## src/rtl/clock_time_setter.sv

```systemverilog
// Time-set controller: debounces mode/inc buttons, runs the hours-then-minutes edit, emits a one-cycle commit.
// Optional macro AUTO_REPEAT_EN adds hold-to-repeat on the increment button.
module clock_time_setter #(
  parameter int DEBOUNCE_CYCLES = 16,
  parameter int BLINK_DIV       = 8,
  parameter int HOUR_MAX        = 23,
  parameter int REPEAT_DELAY    = 32,
  parameter int REPEAT_RATE     = 8
) (
  input  logic       clk,
  input  logic       reset,
  input  logic       btn_mode,
  input  logic       btn_inc,
  input  logic [6:0] cur_hours,
  input  logic [6:0] cur_minutes,
  output logic       set,
  output logic [6:0] set_hours,
  output logic [6:0] set_minutes,
  output logic       editing,
  output logic [1:0] edit_field,
  output logic       blink
);

  localparam int DBW    = $clog2(DEBOUNCE_CYCLES + 1);
  localparam int GATE_N = DEBOUNCE_CYCLES + 3;
  localparam int GW     = $clog2(GATE_N + 1);
  localparam int BW     = $clog2(BLINK_DIV + 1);

  localparam logic [1:0] S_IDLE   = 2'd0;
  localparam logic [1:0] S_EDIT_H = 2'd1;
  localparam logic [1:0] S_EDIT_M = 2'd2;
  localparam logic [1:0] S_COMMIT = 2'd3;

  // Index 0 = mode button, index 1 = increment button.
  logic [1:0]          sync1_q, sync2_q;
  logic [1:0]          level_q, level_prev_q;
  logic [1:0]          press_q;
  logic [1:0][DBW-1:0] db_cnt_q;
  logic [GW-1:0]       gate_cnt_q;
  logic                gate_done_s;

  logic [1:0] state_q, state_d;
  logic [6:0] hours_q, hours_d;
  logic [6:0] mins_q, mins_d;
  logic       set_q, editing_q, blink_q;
  logic [1:0] field_q;
  logic [BW-1:0] blink_cnt_q;

  logic mode_p_s, inc_press_s, inc_p_s;
  logic in_edit_s, next_edit_s, entering_s;

  assign gate_done_s = (gate_cnt_q == GW'(GATE_N));
  assign mode_p_s    = press_q[0];
  assign inc_press_s = press_q[1];
  assign in_edit_s   = (state_q == S_EDIT_H) || (state_q == S_EDIT_M);
  assign next_edit_s = (state_d == S_EDIT_H) || (state_d == S_EDIT_M);
  assign entering_s  = next_edit_s && (state_d != state_q);

  // Synchronize, debounce and edge-detect both buttons; edges are gated off right after reset.
  always_ff @(posedge clk or posedge reset) begin
    if (reset) begin
      sync1_q      <= 2'b00;
      sync2_q      <= 2'b00;
      level_q      <= 2'b00;
      level_prev_q <= 2'b00;
      press_q      <= 2'b00;
      db_cnt_q     <= '0;
      gate_cnt_q   <= '0;
    end else begin
      sync1_q <= {btn_inc, btn_mode};
      sync2_q <= sync1_q;
      for (int i = 0; i < 2; i++) begin
        if (sync2_q[i] != level_q[i]) begin
          if (db_cnt_q[i] == DBW'(DEBOUNCE_CYCLES - 1)) begin
            level_q[i]  <= sync2_q[i];
            db_cnt_q[i] <= '0;
          end else begin
            db_cnt_q[i] <= db_cnt_q[i] + DBW'(1);
          end
        end else begin
          db_cnt_q[i] <= '0;
        end
      end
      level_prev_q <= level_q;
      press_q      <= gate_done_s ? (level_q & ~level_prev_q) : 2'b00;
      if (!gate_done_s) begin
        gate_cnt_q <= gate_cnt_q + GW'(1);
      end
    end
  end

`ifdef AUTO_REPEAT_EN
  localparam int RW = $clog2(REPEAT_DELAY + 1);
  logic          rep_act_q, rep_act_d;
  logic [RW-1:0] rep_cnt_q, rep_cnt_d;
  logic          rep_fire_s;

  // Counter runs from the press pulse; first repeat after REPEAT_DELAY, then every REPEAT_RATE.
  always_comb begin
    rep_act_d  = rep_act_q;
    rep_cnt_d  = rep_cnt_q;
    rep_fire_s = 1'b0;
    if (!in_edit_s || mode_p_s || !level_q[1]) begin
      rep_act_d = 1'b0;
      rep_cnt_d = '0;
    end else if (inc_press_s) begin
      rep_act_d = 1'b1;
      rep_cnt_d = RW'(1);
    end else if (rep_act_q) begin
      if (rep_cnt_q == RW'(REPEAT_DELAY)) begin
        rep_fire_s = 1'b1;
        rep_cnt_d  = RW'(REPEAT_DELAY - REPEAT_RATE + 1);
      end else begin
        rep_cnt_d = rep_cnt_q + RW'(1);
      end
    end else begin
      rep_cnt_d = '0;
    end
  end

  always_ff @(posedge clk or posedge reset) begin
    if (reset) begin
      rep_act_q <= 1'b0;
      rep_cnt_q <= '0;
    end else begin
      rep_act_q <= rep_act_d;
      rep_cnt_q <= rep_cnt_d;
    end
  end

  assign inc_p_s = inc_press_s | rep_fire_s;
`else
  logic unused_repeat_s;
  assign unused_repeat_s = (REPEAT_DELAY > 0) ^ (REPEAT_RATE > 0);
  assign inc_p_s = inc_press_s;
`endif

  // Edit sequence; mode takes priority over a same-cycle increment.
  always_comb begin
    state_d = state_q;
    hours_d = hours_q;
    mins_d  = mins_q;
    case (state_q)
      S_IDLE: begin
        if (mode_p_s) begin
          hours_d = (cur_hours > 7'(HOUR_MAX)) ? 7'd0 : cur_hours;
          mins_d  = (cur_minutes > 7'd59) ? 7'd0 : cur_minutes;
          state_d = S_EDIT_H;
        end else begin
          state_d = S_IDLE;
        end
      end
      S_EDIT_H: begin
        if (mode_p_s) begin
          state_d = S_EDIT_M;
        end else if (inc_p_s) begin
          hours_d = (hours_q == 7'(HOUR_MAX)) ? 7'd0 : hours_q + 7'd1;
        end else begin
          state_d = S_EDIT_H;
        end
      end
      S_EDIT_M: begin
        if (mode_p_s) begin
          state_d = S_COMMIT;
        end else if (inc_p_s) begin
          mins_d = (mins_q == 7'd59) ? 7'd0 : mins_q + 7'd1;
        end else begin
          state_d = S_EDIT_M;
        end
      end
      S_COMMIT: state_d = S_IDLE;
      default:  state_d = S_IDLE;
    endcase
  end

  // State, edit values and status outputs, all registered from the next state.
  always_ff @(posedge clk or posedge reset) begin
    if (reset) begin
      state_q   <= S_IDLE;
      hours_q   <= 7'd0;
      mins_q    <= 7'd0;
      set_q     <= 1'b0;
      editing_q <= 1'b0;
      field_q   <= 2'd0;
    end else begin
      state_q   <= state_d;
      hours_q   <= hours_d;
      mins_q    <= mins_d;
      set_q     <= (state_d == S_COMMIT);
      editing_q <= next_edit_s;
      case (state_d)
        S_EDIT_H: field_q <= 2'd1;
        S_EDIT_M: field_q <= 2'd2;
        default:  field_q <= 2'd0;
      endcase
    end
  end

  // Blink divider restarts with blink low on every entry into an edit field.
  always_ff @(posedge clk or posedge reset) begin
    if (reset) begin
      blink_q     <= 1'b0;
      blink_cnt_q <= '0;
    end else if (!next_edit_s || entering_s) begin
      blink_q     <= 1'b0;
      blink_cnt_q <= '0;
    end else if (blink_cnt_q == BW'(BLINK_DIV - 1)) begin
      blink_q     <= ~blink_q;
      blink_cnt_q <= '0;
    end else begin
      blink_cnt_q <= blink_cnt_q + BW'(1);
    end
  end

  assign set         = set_q;
  assign set_hours   = hours_q;
  assign set_minutes = mins_q;
  assign editing     = editing_q;
  assign edit_field  = field_q;
  assign blink       = blink_q;

endmodule

```

## config.mk

```make
export PLATFORM = ihp-sg13g2
export DESIGN_NAME = clock_time_setter
export DESIGN_NICKNAME = d
export VERILOG_FILES = /design/src/rtl/clock_time_setter.sv
export SDC_FILE = /design/constraint.sdc
export NUM_CORES = 1
export LEC_CHECK = 0
export ABC_AREA = 1
export BUFFER_PORTS_ARGS = -buffer_cell sg13g2_buf_1
export CAP_MARGIN = 10
export CORE_UTILIZATION = 56
export DETAILED_ROUTE_END_ITERATION = 12
export PLACE_DENSITY = 0.92
export SYNTH_ARGS = -nofsm -noshare
export SYNTH_HDL_FRONTEND = slang
export SYNTH_SLANG_ARGS = --single-unit
```

## constraint.sdc

```tcl
create_clock -name clk -period 1.3 [get_ports clk]
set_input_delay 0.065 -clock clk [delete_from_list [all_inputs] [get_ports clk]]
set_output_delay 0.065 -clock clk [all_outputs]
set_load 0.05 [all_outputs]
```

==> results_dict.tcl, run 1 <==
set metrics [dict create \
    tns_ns 0 \
    regToRegSetupSlack_ns 0.27 \
    p_seq_share_pct 74.9 \
    cts_root_buffer "buf_4" \
    synth-seq-area-share_pct 59.01 \
    powerDensity_nw_per_um2 582.3 \
    grt_start_max_net_pins 9 \
    min_path_type "input port to register" \
    netlist_area_um2 4151 \
    cp-start-kind "register" \
    start_util_pct 58.43 \
    min_from "cur_hours[0]" \
    setup_viol 0 \
    min_period_over_period_pct 79.56 \
    first_pass_iters 4 \
    switching_share_pct 14.27 \
    fillCellCount 341 \
    reg2reg_depth 6 \
    hold_ws_ns 0.02586 \
    core-area_um2 7105 \
    ioPinCount 37 \
    critical_path_class "register to register" \
    detail_route.wl_per_cell_um 19.86 \
    fmax_mhz 966.9 \
    vias 1730 \
    drc_errors 0 \
    clock_path_buffers 2 \
    grt_pass1_wl_mm 10.15 \
    grt_use_total_pct 6.235 \
    drive_gt1_share_pct 9.236 \
    critPathLaunch "state_q[0]$_DFF_PP0_" \
    slew_headroom_pct 90.85 \
    syn-num-nets 269 \
    cap_violations 0 \
    drt_iter0_drc 65 \
    syn_area_per_cell_um2 16.54 \
    rsz0062_at_grt "false" \
    hold_end "set_hours[0]$_DFFE_PP0P_" \
    grt_overflow 0 \
    cts_tree "done" \
    synth_warnings 1 \
    place.gp.congestion 0.4707 \
    nets 328 \
    diodes 0 \
    die_y_um 121.1 \
    synth-seq-cells 50 \
    placed_area_um2 4474 \
    r2r-start "state_q[0]$_DFF_PP0_" \
    antenna_found_initial 0 \
    ys_types 27 \
    n_tap_cell 0 \
    clk_pin_slew_ns 0.05 \
    hold_viol 0 \
    syn_inst 251 \
    dp_hpwl_mm 4.930 \
    finalCriticalPeriod_ns 1.034 \
    crit_required_ns 1.42 \
    power_frac_comb_pct 3.7 \
    p_leak_nw 175.2 \
    antenna_left 0 \
    cts.htree.levels 3 \
    finalMaxSlewViolations 0 \
    ir_drop_mv 6.397 \
    grt_pass1_vias 1718 \
    die-area_um2 14670 \
    die_w_um 121.1 \
    synthToLayoutAreaGrowth_pct 13.29 \
    wirelength_mm 6.235 \
    p_int_mw 2.348 \
    clock-sinks 50 \
    cp-end-kind "register" \
    worst_pin_slew_ns 0.2293 \
    r2r-end "set_minutes[5]$_DFFE_PP0P_" \
    rows 22 \
    cts-buffers-inserted 9 \
    clock_latency_ns 0.22 \
    fin_area_um2 4703 \
    min_path_cells 3 \
    critPathMaxFanout 7 \
    status "completed" \
    postLayoutCoreUtil_pct 66.19 \
    via_per_inst 5.510 \
    p_sw_mw 0.3908 \
    fanout_violations 0 \
    power_frac_clock_pct 21.4 \
    crit_arrival_ns 1.15 \
    place.port_buffers 36 \
    finalClockSkew_ns 0.003874 \
]
==> metal layers <==
metal	wire length (um)	global-route usage [%]
Metal2	3739	16.80
Metal4	138	0
Metal5	7	0
Metal3	2350	9.059
==> power groups by stage <==
| stage | Sequential [mW] | Clock [mW] | Combinational (mW) |
|---|---|---|---|
| after floorplan | 2.09 | 0 | 0.0506 |
| after global placement | 2.08 | 0 | 0.0915 |
| after detailed placement | 2.08 | 0 | 0.0945 |
| after CTS | 2.05 | 0.605 | 0.102 |
| after global routing | 2.05 | 0.669 | 0.113 |
| final | 2.05 | 0.586 | 0.102 |
==> placed cells by master (no fill, tap or decap) <==
cell | synthesis | layout
nand2_1 | 39 | 39
nor4_2 | 2 | 2
nand3b_1 | 1 | 1
nor3_2 | 1 | 1
dlygate4sd3_1 | 0 | 4
or2_1 | 2 | 2
nand2b_1 | 5 | 5
o21ai_1 | 10 | 10
nor2_2 | 5 | 5
dfrbpq_1 | 50 | 50
nor2_1 | 37 | 37
xor2_1 | 2 | 2
nor3_1 | 11 | 11
nand2_2 | 3 | 3
nand4_1 | 2 | 2
nor2b_1 | 8 | 8
buf_2 | 0 | 2
nor2b_2 | 2 | 2
and2_1 | 1 | 1
a21o_1 | 1 | 1
nand3_1 | 9 | 9
inv_1 | 28 | 34
inv_2 | 1 | 1
nor4_1 | 1 | 1
buf_4 | 0 | 9
a21oi_1 | 17 | 17
xnor2_1 | 4 | 4
a22oi_1 | 5 | 5
inv_4 | 3 | 3
buf_1 | 0 | 42
nand2b_2 | 1 | 1
==> stage by stage <==
| step | worst slack, ns | total power, mW | instances |
|---|---|---|---|
| floorplan | 0.1526 | 2.138 | 251 |
| global placement | 0.3580 | 2.168 | 295 |
| detailed placement | 0.2885 | 2.172 | 295 |
| CTS | 0.2776 | 2.757 | 314 |
| global route | 0.2106 | 2.831 | 314 |
| finish | 0.2657 | 2.738 | 314 |
==> Yosys cell counts <==
master	count	area [um2]
dfrbpq_1	50	2449
nand2_1	39	283.0
nor2_1	37	268.5
inv_1	28	152.4
a21oi_1	17	154.2
nor3_1	11	99.79
o21ai_1	10	90.72
nand3_1	9	81.65
nor2b_1	8	72.58
a22oi_1	5	54.24
nand2b_1	5	45.36
nor2_2	5	54.43
xnor2_1	4	58.06
inv_4	3	32.66
nand2_2	3	32.66
nand4_1	2	21.77
nor2b_2	2	25.40
nor4_2	2	43.55
or2_1	2	18.14
xor2_1	2	29.03
a21o_1	1	12.70
and2_1	1	9.072
inv_2	1	7.258
nand2b_2	1	14.52
nand3b_1	1	12.70
nor3_2	1	16.33
nor4_1	1	10.89
==> cells by family after synthesis <==
kind of cell / after synthesis / share of synthesized area (%)
XOR/XNOR: 6 / 2.098
AO/OA/AOI/OAI: 33 / 7.513
flip-flops: 50 / 59.01
buffers and inverters: 32 / 4.633
AND/OR/NAND/NOR: 130 / 26.75
==> cell type report <==
cell class                      count  area [um2]  area share, %
Sequential cell                    50        2449          52.08
Multi-Input combinational cell    169        1510          32.10
Timing Repair Buffer               48       388.3          8.256
Inverter                           32       192.3          4.090
Clock buffer                        9       130.6          2.778
Clock inverter                      6       32.66         0.6944
==> sequential cells by signal (all words and copies together) (netlist names) <==
name / cells
db_cnt_q: 10
set_hours: 7
set_minutes: 7
gate_cnt_q: 5
blink_cnt_q: 4
edit_field: 2
level_prev_q: 2
level_q: 2
press_q: 2
state_q: 2
sync1_q: 2
sync2_q: 2
blink: 1
editing: 1
set: 1
==> worst max path at each step <==
stage / to / slack, ns / cells after the start
6_report: set_minutes[5]$_DFFE_PP0P_ / 0.27 / 6
5_1_grt: set_minutes[5]$_DFFE_PP0P_ / 0.21 / 6
4_1_cts: set_minutes[5]$_DFFE_PP0P_ / 0.28 / 6
3_5_place_dp: set_minutes[5]$_DFFE_PP0P_ / 0.29 / 6
3_3_place_gp: set_minutes[5]$_DFFE_PP0P_ / 0.36 / 8
2_1_floorplan: blink$_DFFE_PP0P_ / 0.15 / 1
==> what timing repair did <==
item / CTS / global route
hold buffers: 4 / 0
hold endpoints to repair: 4 / 0
gates resized for setup: 0 / 0
setup buffers: 0 / 0
==> critical path: stages, from the launching register on <==
cell and delay, ns:
dfrbpq_1 0.24, nor3_1 0.22, nor2_2 0.14, buf_1 0.12
nor2_1 0.07, nor2b_1 0.10, nor2_1 0.03
Power figures use the tool's default switching activity.
==> run 2: changes to the inputs <==
--- a/config.mk
+++ b/config.mk
@@ -8,9 +8,9 @@
 export ABC_AREA = 1
 export BUFFER_PORTS_ARGS = -buffer_cell sg13g2_buf_1
 export CAP_MARGIN = 10
-export CORE_UTILIZATION = 56
+export CORE_UTILIZATION = 51
 export DETAILED_ROUTE_END_ITERATION = 12
-export PLACE_DENSITY = 0.92
+export PLACE_DENSITY = 0.89
 export SYNTH_ARGS = -nofsm -noshare
 export SYNTH_HDL_FRONTEND = slang
 export SYNTH_SLANG_ARGS = --single-unit
==> constraint.sdc (replaced) <==
create_clock -name clk -period 0.9 [get_ports clk]
set_input_delay 0.045 -clock clk [delete_from_list [all_inputs] [get_ports clk]]
set_output_delay 0.045 -clock clk [all_outputs]
set_load 0.05 [all_outputs]
==> run 2 against run 1 <==
Worst hold slack better by 0.0054 ns. Die area grew 6.9%. Clock skew rose by 0.00059 ns. Sequential share of layout area down 3.5 points. Largest power group unchanged.
==> results_dict.tcl, run 2 (same netlist as run 1, synthesis figures left out) <==
set metrics [dict create \
    status "completed" \
    crit_arrival_ns 1.01 \
    place.port_buffers 36 \
    diodes 0 \
    grt_use_total_pct 6.061 \
    min_from "cur_minutes[4]" \
    p_leak_nw 200.9 \
    cts-buffers-inserted 9 \
    ir_drop_mv 9.682 \
    rows 23 \
    setup_slack_ns 0.0007711 \
    regToRegSetupSlack_ns 0.0008 \
    powerDensity_nw_per_um2 785.7 \
    start_util_pct 53.20 \
    wl_metal4_um 575 \
    fillCellCount 373 \
    worst_pin_slew_ns 0.2268 \
    postLayoutCoreUtil_pct 65.31 \
    fin_cells 347 \
    clock_latency_ns 0.23 \
    grt_pass1_wl_mm 10.76 \
    finalCriticalPeriod_ns 0.8992 \
    fin_area_um2 5097 \
    finalClockSkew_ns 0.004462 \
    wirelength_mm 7.207 \
    antenna_left 0 \
    cts_root_buffer "buf_4" \
    antenna_found_initial 0 \
    crit_slowest_cell "dfrbpq_2" \
    dp_hpwl_mm 4.877 \
    grt_pass1_vias 1892 \
    grt_overflow 0 \
    wl_metal3_mm 2.585 \
    hold_viol 0 \
    clk_pin_slew_ns 0.05 \
    cap_violations 0 \
    cp-start-kind "register" \
    regArea_um2 2475 \
    max_stage_delay_ns 0.22 \
    cp_num_buf_inv 2 \
    vias 1993 \
    hold_end "set_minutes[4]$_DFFE_PP0P_" \
    dpl.cell_count 307 \
    cp.depth 6 \
    crit_path_frequent_cell "a21oi_1" \
    via_per_inst 5.744 \
    setup_viol 0 \
    cts.htree.levels 3 \
    metal2_length_mm 4.045 \
    crit_required_ns 1.01 \
    rsz0062_at_grt "true" \
    min_period_over_period_pct 99.91 \
    finalMaxSlewViolations 0 \
    r2r-end "set_minutes[2]$_DFFE_PP0P_" \
    min_path_type "input port to register" \
    first_pass_iters 4 \
    grt_start_max_net_pins 9 \
    detail_route.wl_per_cell_um 20.77 \
    synthToLayoutAreaGrowth_pct 22.77 \
    die_w_um 125.2 \
    clock-sinks 50 \
    largest_reg_flops 10 \
    fmax_mhz 1112 \
    final_common_cell "buf_1" \
    drt_iter0_drc 91 \
    drc_errors 0 \
    core-area_um2 7804 \
    n_tap_cell 0 \
    place.gp.congestion 0.4678 \
    largest-register "db_cnt_q" \
    min_path_cells 3 \
    tns_ns 0 \
    layout_common_cells "64 x buf_1, 36 x dfrbpq_1, 33 x nor2_1" \
    slew_headroom_pct 90.96 \
    die-area_um2 15680 \
    drive_gt1_share_pct 21.04 \
    worstPathCellList "buf_1 -> nor3_2 -> nor2_2 -> buf_2 -> a21oi_1 -> a21oi_1" \
    cp-end-kind "register" \
    critical_path_class "register to register" \
    die_y_um 125.2 \
    critical_path.top_delay_family "flip-flops" \
    placed_area_um2 4605 \
    clock_path_buffers 2 \
    ioPinCount 37 \
    reg2reg_depth 6 \
    dp_slack_ns -0.04236 \
    critPathMaxFanout 7 \
    r2r-start "state_q[0]$_DFF_PP0_" \
    fanout_violations 0 \
    cts_tree "done" \
    nets 361 \
    multi_input_area_um2 1591 \
]
==> run 2: cell types whose count changed in the layout (fill, tap and decap cells not counted), moves of 2 or more <==
cell | before | now
inv_2 | 1 | 3
a21oi_1 | 17 | 14
buf_2 | 2 | 9
nand2_2 | 3 | 12
dfrbpq_2 | 0 | 14
dfrbpq_1 | 50 | 36
buf_4 | 9 | 12
a21oi_2 | 0 | 3
buf_1 | 42 | 64
nor2_2 | 5 | 9
inv_1 | 34 | 32
nand2_1 | 39 | 30
nor2_1 | 37 | 33
==> run 2: area by class of cell <==
| class | count | share of cell area, % |
|---|---|---|
| Multi-Input combinational cell | 169 | 31.22 |
| Timing Repair Buffer | 81 | 13.17 |
| Clock buffer | 9 | 2.563 |
| Clock inverter | 6 | 0.6408 |
| Inverter | 32 | 3.845 |
| Sequential cell | 50 | 48.56 |
==> run 2: what timing repair did <==
action                     in CTS  in global routing
setup endpoints to repair      12                 20
gates resized for setup         2                 25
gates cloned                    0                  0
hold buffers                    5                  0
hold endpoints to repair        5                  0
setup buffers                   2                 18
pin swaps                       1                 15
==> run 2: stage by stage <==
step	power (mW)	hold WS, ns
2_1_floorplan	3.091	0.07723
3_3_place_gp	3.143	0.1297
3_5_place_dp	3.150	0.1291
4_1_cts	4.021	0.03058
5_1_grt	4.127	0.01805
6_report	4.005	0.03127
==> run 2: worst min-delay path, delay by kind of cell <==
| family | cells | cell delay, ns |
|---|---|---|
| AO/OA/AOI/OAI | 2 | 0.12 |
| buffers and inverters | 1 | 0.07 |
==> run 2: routing by layer <==
metal	share of wire, %	track usage, %	up-vias
Metal1	-	-	1037
Metal2	56	17.02	863
Metal3	36	8.356	93
Metal4	8.0	0	0
Metal5	0	0	-
==> run 2: worst max path at each step <==
stage                                         from  slack [ns]                          to
after floorplan           set_hours[0]$_DFFE_PP0P_      -0.008    set_hours[6]$_DFFE_PP0P_
after global placement        state_q[0]$_DFF_PP0_     -0.0008  set_minutes[5]$_DFFE_PP0P_
after detailed placement      state_q[0]$_DFF_PP0_       -0.04  set_minutes[0]$_DFFE_PP0P_
after CTS                     state_q[1]$_DFF_PP0_       0.006  set_minutes[2]$_DFFE_PP0P_
after global routing          state_q[0]$_DFF_PP0_       -0.07  set_minutes[2]$_DFFE_PP0P_
final                         state_q[0]$_DFF_PP0_      0.0008  set_minutes[2]$_DFFE_PP0P_
==> run 2: power breakdown <==
| part | switching, mW | internal (mW) |
|---|---|---|
| sequential | 0.0140 | 2.95 |
| combinational | 0.103 | 0.0683 |
| clock | 0.477 | 0.388 |
| total | 0.594 | 3.41 |
==> run 3: changes to the inputs <==
--- a/config.mk
+++ b/config.mk
@@ -10,7 +10,7 @@
 export CAP_MARGIN = 10
 export CORE_UTILIZATION = 51
 export DETAILED_ROUTE_END_ITERATION = 12
-export PLACE_DENSITY = 0.89
+export PLACE_DENSITY_LB_ADDON = 0.08
 export SYNTH_ARGS = -nofsm -noshare
 export SYNTH_HDL_FRONTEND = slang
 export SYNTH_SLANG_ARGS = --single-unit
==> run 3 against run 2 <==
Via count fell by 8.2%. Sequential share of layout area rose by 0.42 points. Register-to-register slack barely moved. Critical endpoint is now set_minutes[5]$_DFFE_PP0P_. Largest power group unchanged.
==> results_dict.tcl, run 3 (same netlist as run 1, synthesis figures left out) <==
set metrics [dict create \
    crit_required_ns 1.01 \
    min_path_cells 3 \
    nets 353 \
    synthToLayoutAreaGrowth_pct 21.72 \
    hold_viol 0 \
    crit_arrival_ns 1.00 \
    diodes 0 \
    die-area_um2 15680 \
    slew_headroom_pct 89.98 \
    antenna_left 0 \
    wl_metal3_mm 2.586 \
    r2r-start "state_q[0]$_DFF_PP0_" \
    min_path_type "input port to register" \
    hold_end "set_minutes[1]$_DFFE_PP0P_" \
    reg2reg_depth 7 \
    critPathMaxFanout 6 \
    clock_latency_ns 0.23 \
    regToRegSetupSlack_ns 0.003 \
    max_stage_delay_ns 0.22 \
    clock-sinks 50 \
    cp-start-kind "register" \
    fillCellCount 402 \
    crit_slowest_cell "dfrbpq_2" \
    setup_viol 0 \
    largest_reg_flops 10 \
    cts-buffers-inserted 9 \
    p_leak_nw 198.2 \
    metal2_length_mm 4.039 \
    largest-register "db_cnt_q" \
    grt_start_max_net_pins 9 \
    fanout_violations 0 \
    ioPinCount 37 \
    grt_pass1_vias 1778 \
    start_util_pct 53.20 \
    cp-end-kind "register" \
    cts_root_buffer "buf_4" \
    drt_iter0_drc 99 \
    fin_area_um2 5053 \
    grt_overflow 0 \
    first_pass_iters 4 \
    via_per_inst 5.398 \
    clock_path_buffers 2 \
    placed_area_um2 4632 \
    drive_gt1_share_pct 20.94 \
    antenna_found_initial 0 \
    clk_pin_slew_ns 0.05 \
    detail_route.wl_per_cell_um 20.00 \
    critical_path_class "register to register" \
    rsz0062_at_grt "true" \
    place.gp.congestion 0.4672 \
    min_period_over_period_pct 99.68 \
    finalPower_mw 4.007 \
    finalCriticalPeriod_ns 0.8972 \
    drc_errors 0 \
    multi_input_area_um2 1591 \
    fmax_mhz 1115 \
    rows 23 \
    grt_use_total_pct 6.009 \
    vias 1830 \
    dp_hpwl_mm 4.834 \
    powerDensity_nw_per_um2 793.0 \
    r2r-end "set_minutes[5]$_DFFE_PP0P_" \
    n_tap_cell 0 \
    place.port_buffers 36 \
    regArea_um2 2475 \
    crit_path_frequent_cell "nor2_1" \
    core-area_um2 7804 \
    critical_path.top_delay_family "simple AND/OR/NAND/NOR gates" \
    worstPathCellList "buf_8 -> nor3_2 -> nor2_2 -> buf_1 -> inv_2 -> nor2_1 -> nor2_1" \
    finalClockSkew_ns 0.005018 \
    wl_metal4_um 154 \
    status "completed" \
    die_w_um 125.2 \
    layout_common_cells "58 x buf_1, 36 x dfrbpq_1, 32 x inv_1, 32 x nor2_1, 31 x nand2_1" \
    finalMaxSlewViolations 0 \
    grt_pass1_wl_mm 10.34 \
    ir_drop_mv 6.647 \
    min_from "cur_minutes[1]" \
    die_y_um 125.2 \
    cp_num_buf_inv 3 \
    cap_violations 0 \
    cts.htree.levels 3 \
    wirelength_mm 6.781 \
    final_common_cell "buf_1" \
    worst_pin_slew_ns 0.2512 \
    cts_tree "done" \
]
-- run 3: changes by cell type in the layout (fill, tap and decap cells not counted) --
cell / previous run / this run
buf_8: 0 / 2
nand2_1: 30 / 31
buf_4: 12 / 10
nor2_2: 9 / 10
buf_2: 9 / 7
buf_1: 64 / 58
nor2_1: 33 / 32
nand2_2: 12 / 11
-- run 3: through the flow --
step	instances	hold WS [ns]	setup slack, ns	util, %	TNS, ns
2_1_floorplan	251	0.07723	-0.007901	-	-0.007901
3_3_place_gp	310	0.1295	0.01298	59.36	0
3_5_place_dp	310	0.1300	-0.02070	59.36	-0.04749
4_1_cts	331	0.01087	0.0004176	62.61	0
5_1_grt	339	0.004053	-0.06663	64.75	-0.5869
6_report	339	0.02821	0.002840	64.75	0
-- run 3: per-layer routing --
metal   track usage [%]  vias up  part of all wire, %
Metal4                0        0                  2.3
Metal2            16.59      781                   60
Metal3            8.493       35                   38
Metal5                0        -                    0
Metal1                -     1014                    -
-- run 3: how the worst max path moves through the flow --
stage / depth (start not counted) / slack [ns] / from / end
detailed placement: 7 / -0.02 / state_q[0]$_DFF_PP0_ / set_hours[4]$_DFFE_PP0P_
CTS: 7 / 0.0004 / state_q[0]$_DFF_PP0_ / set_hours[4]$_DFFE_PP0P_
finish: 7 / 0.003 / state_q[0]$_DFF_PP0_ / set_minutes[5]$_DFFE_PP0P_
global route: 8 / -0.07 / state_q[1]$_DFF_PP0_ / set_minutes[2]$_DFFE_PP0P_
floorplan: 5 / -0.008 / set_hours[0]$_DFFE_PP0P_ / set_hours[6]$_DFFE_PP0P_
global placement: 7 / 0.01 / state_q[0]$_DFF_PP0_ / set_hours[4]$_DFFE_PP0P_
-- run 3: area by class of cell --
type	count	share of cell area [%]
clock buffer	9	2.585
clock inverter	6	0.6463
inverter	32	3.878
multi-input combinational	169	31.49
sequential	50	48.98
timing repair buffer	73	12.42
-- run 3: repair_timing --
item | 4_1_cts | 5_1_grt
endpoints found under the setup margin | 10 | 21
resized for setup | 1 | 25
pin swaps | 1 | 8
gates cloned | 0 | 0
setup buffers | 1 | 8
endpoints found under the hold margin | 5 | 0
hold buffers | 5 | 0
-- run 3: worst register-to-register path: cells and delay by family (launching register included) --
| kind | cells | stage delay (ns) |
|---|---|---|
| and+or+nand+nor | 4 | 0.31 |
| buffers and inverters | 3 | 0.24 |
| DFF | 1 | 0.22 |
-- run 3: power by group --
part / total (mW) / internal, mW / switching (mW)
logic: 0.169 / 0.0690 / 0.0999
registers: 2.97 / 2.95 / 0.0146
clock network: 0.870 / 0.389 / 0.482
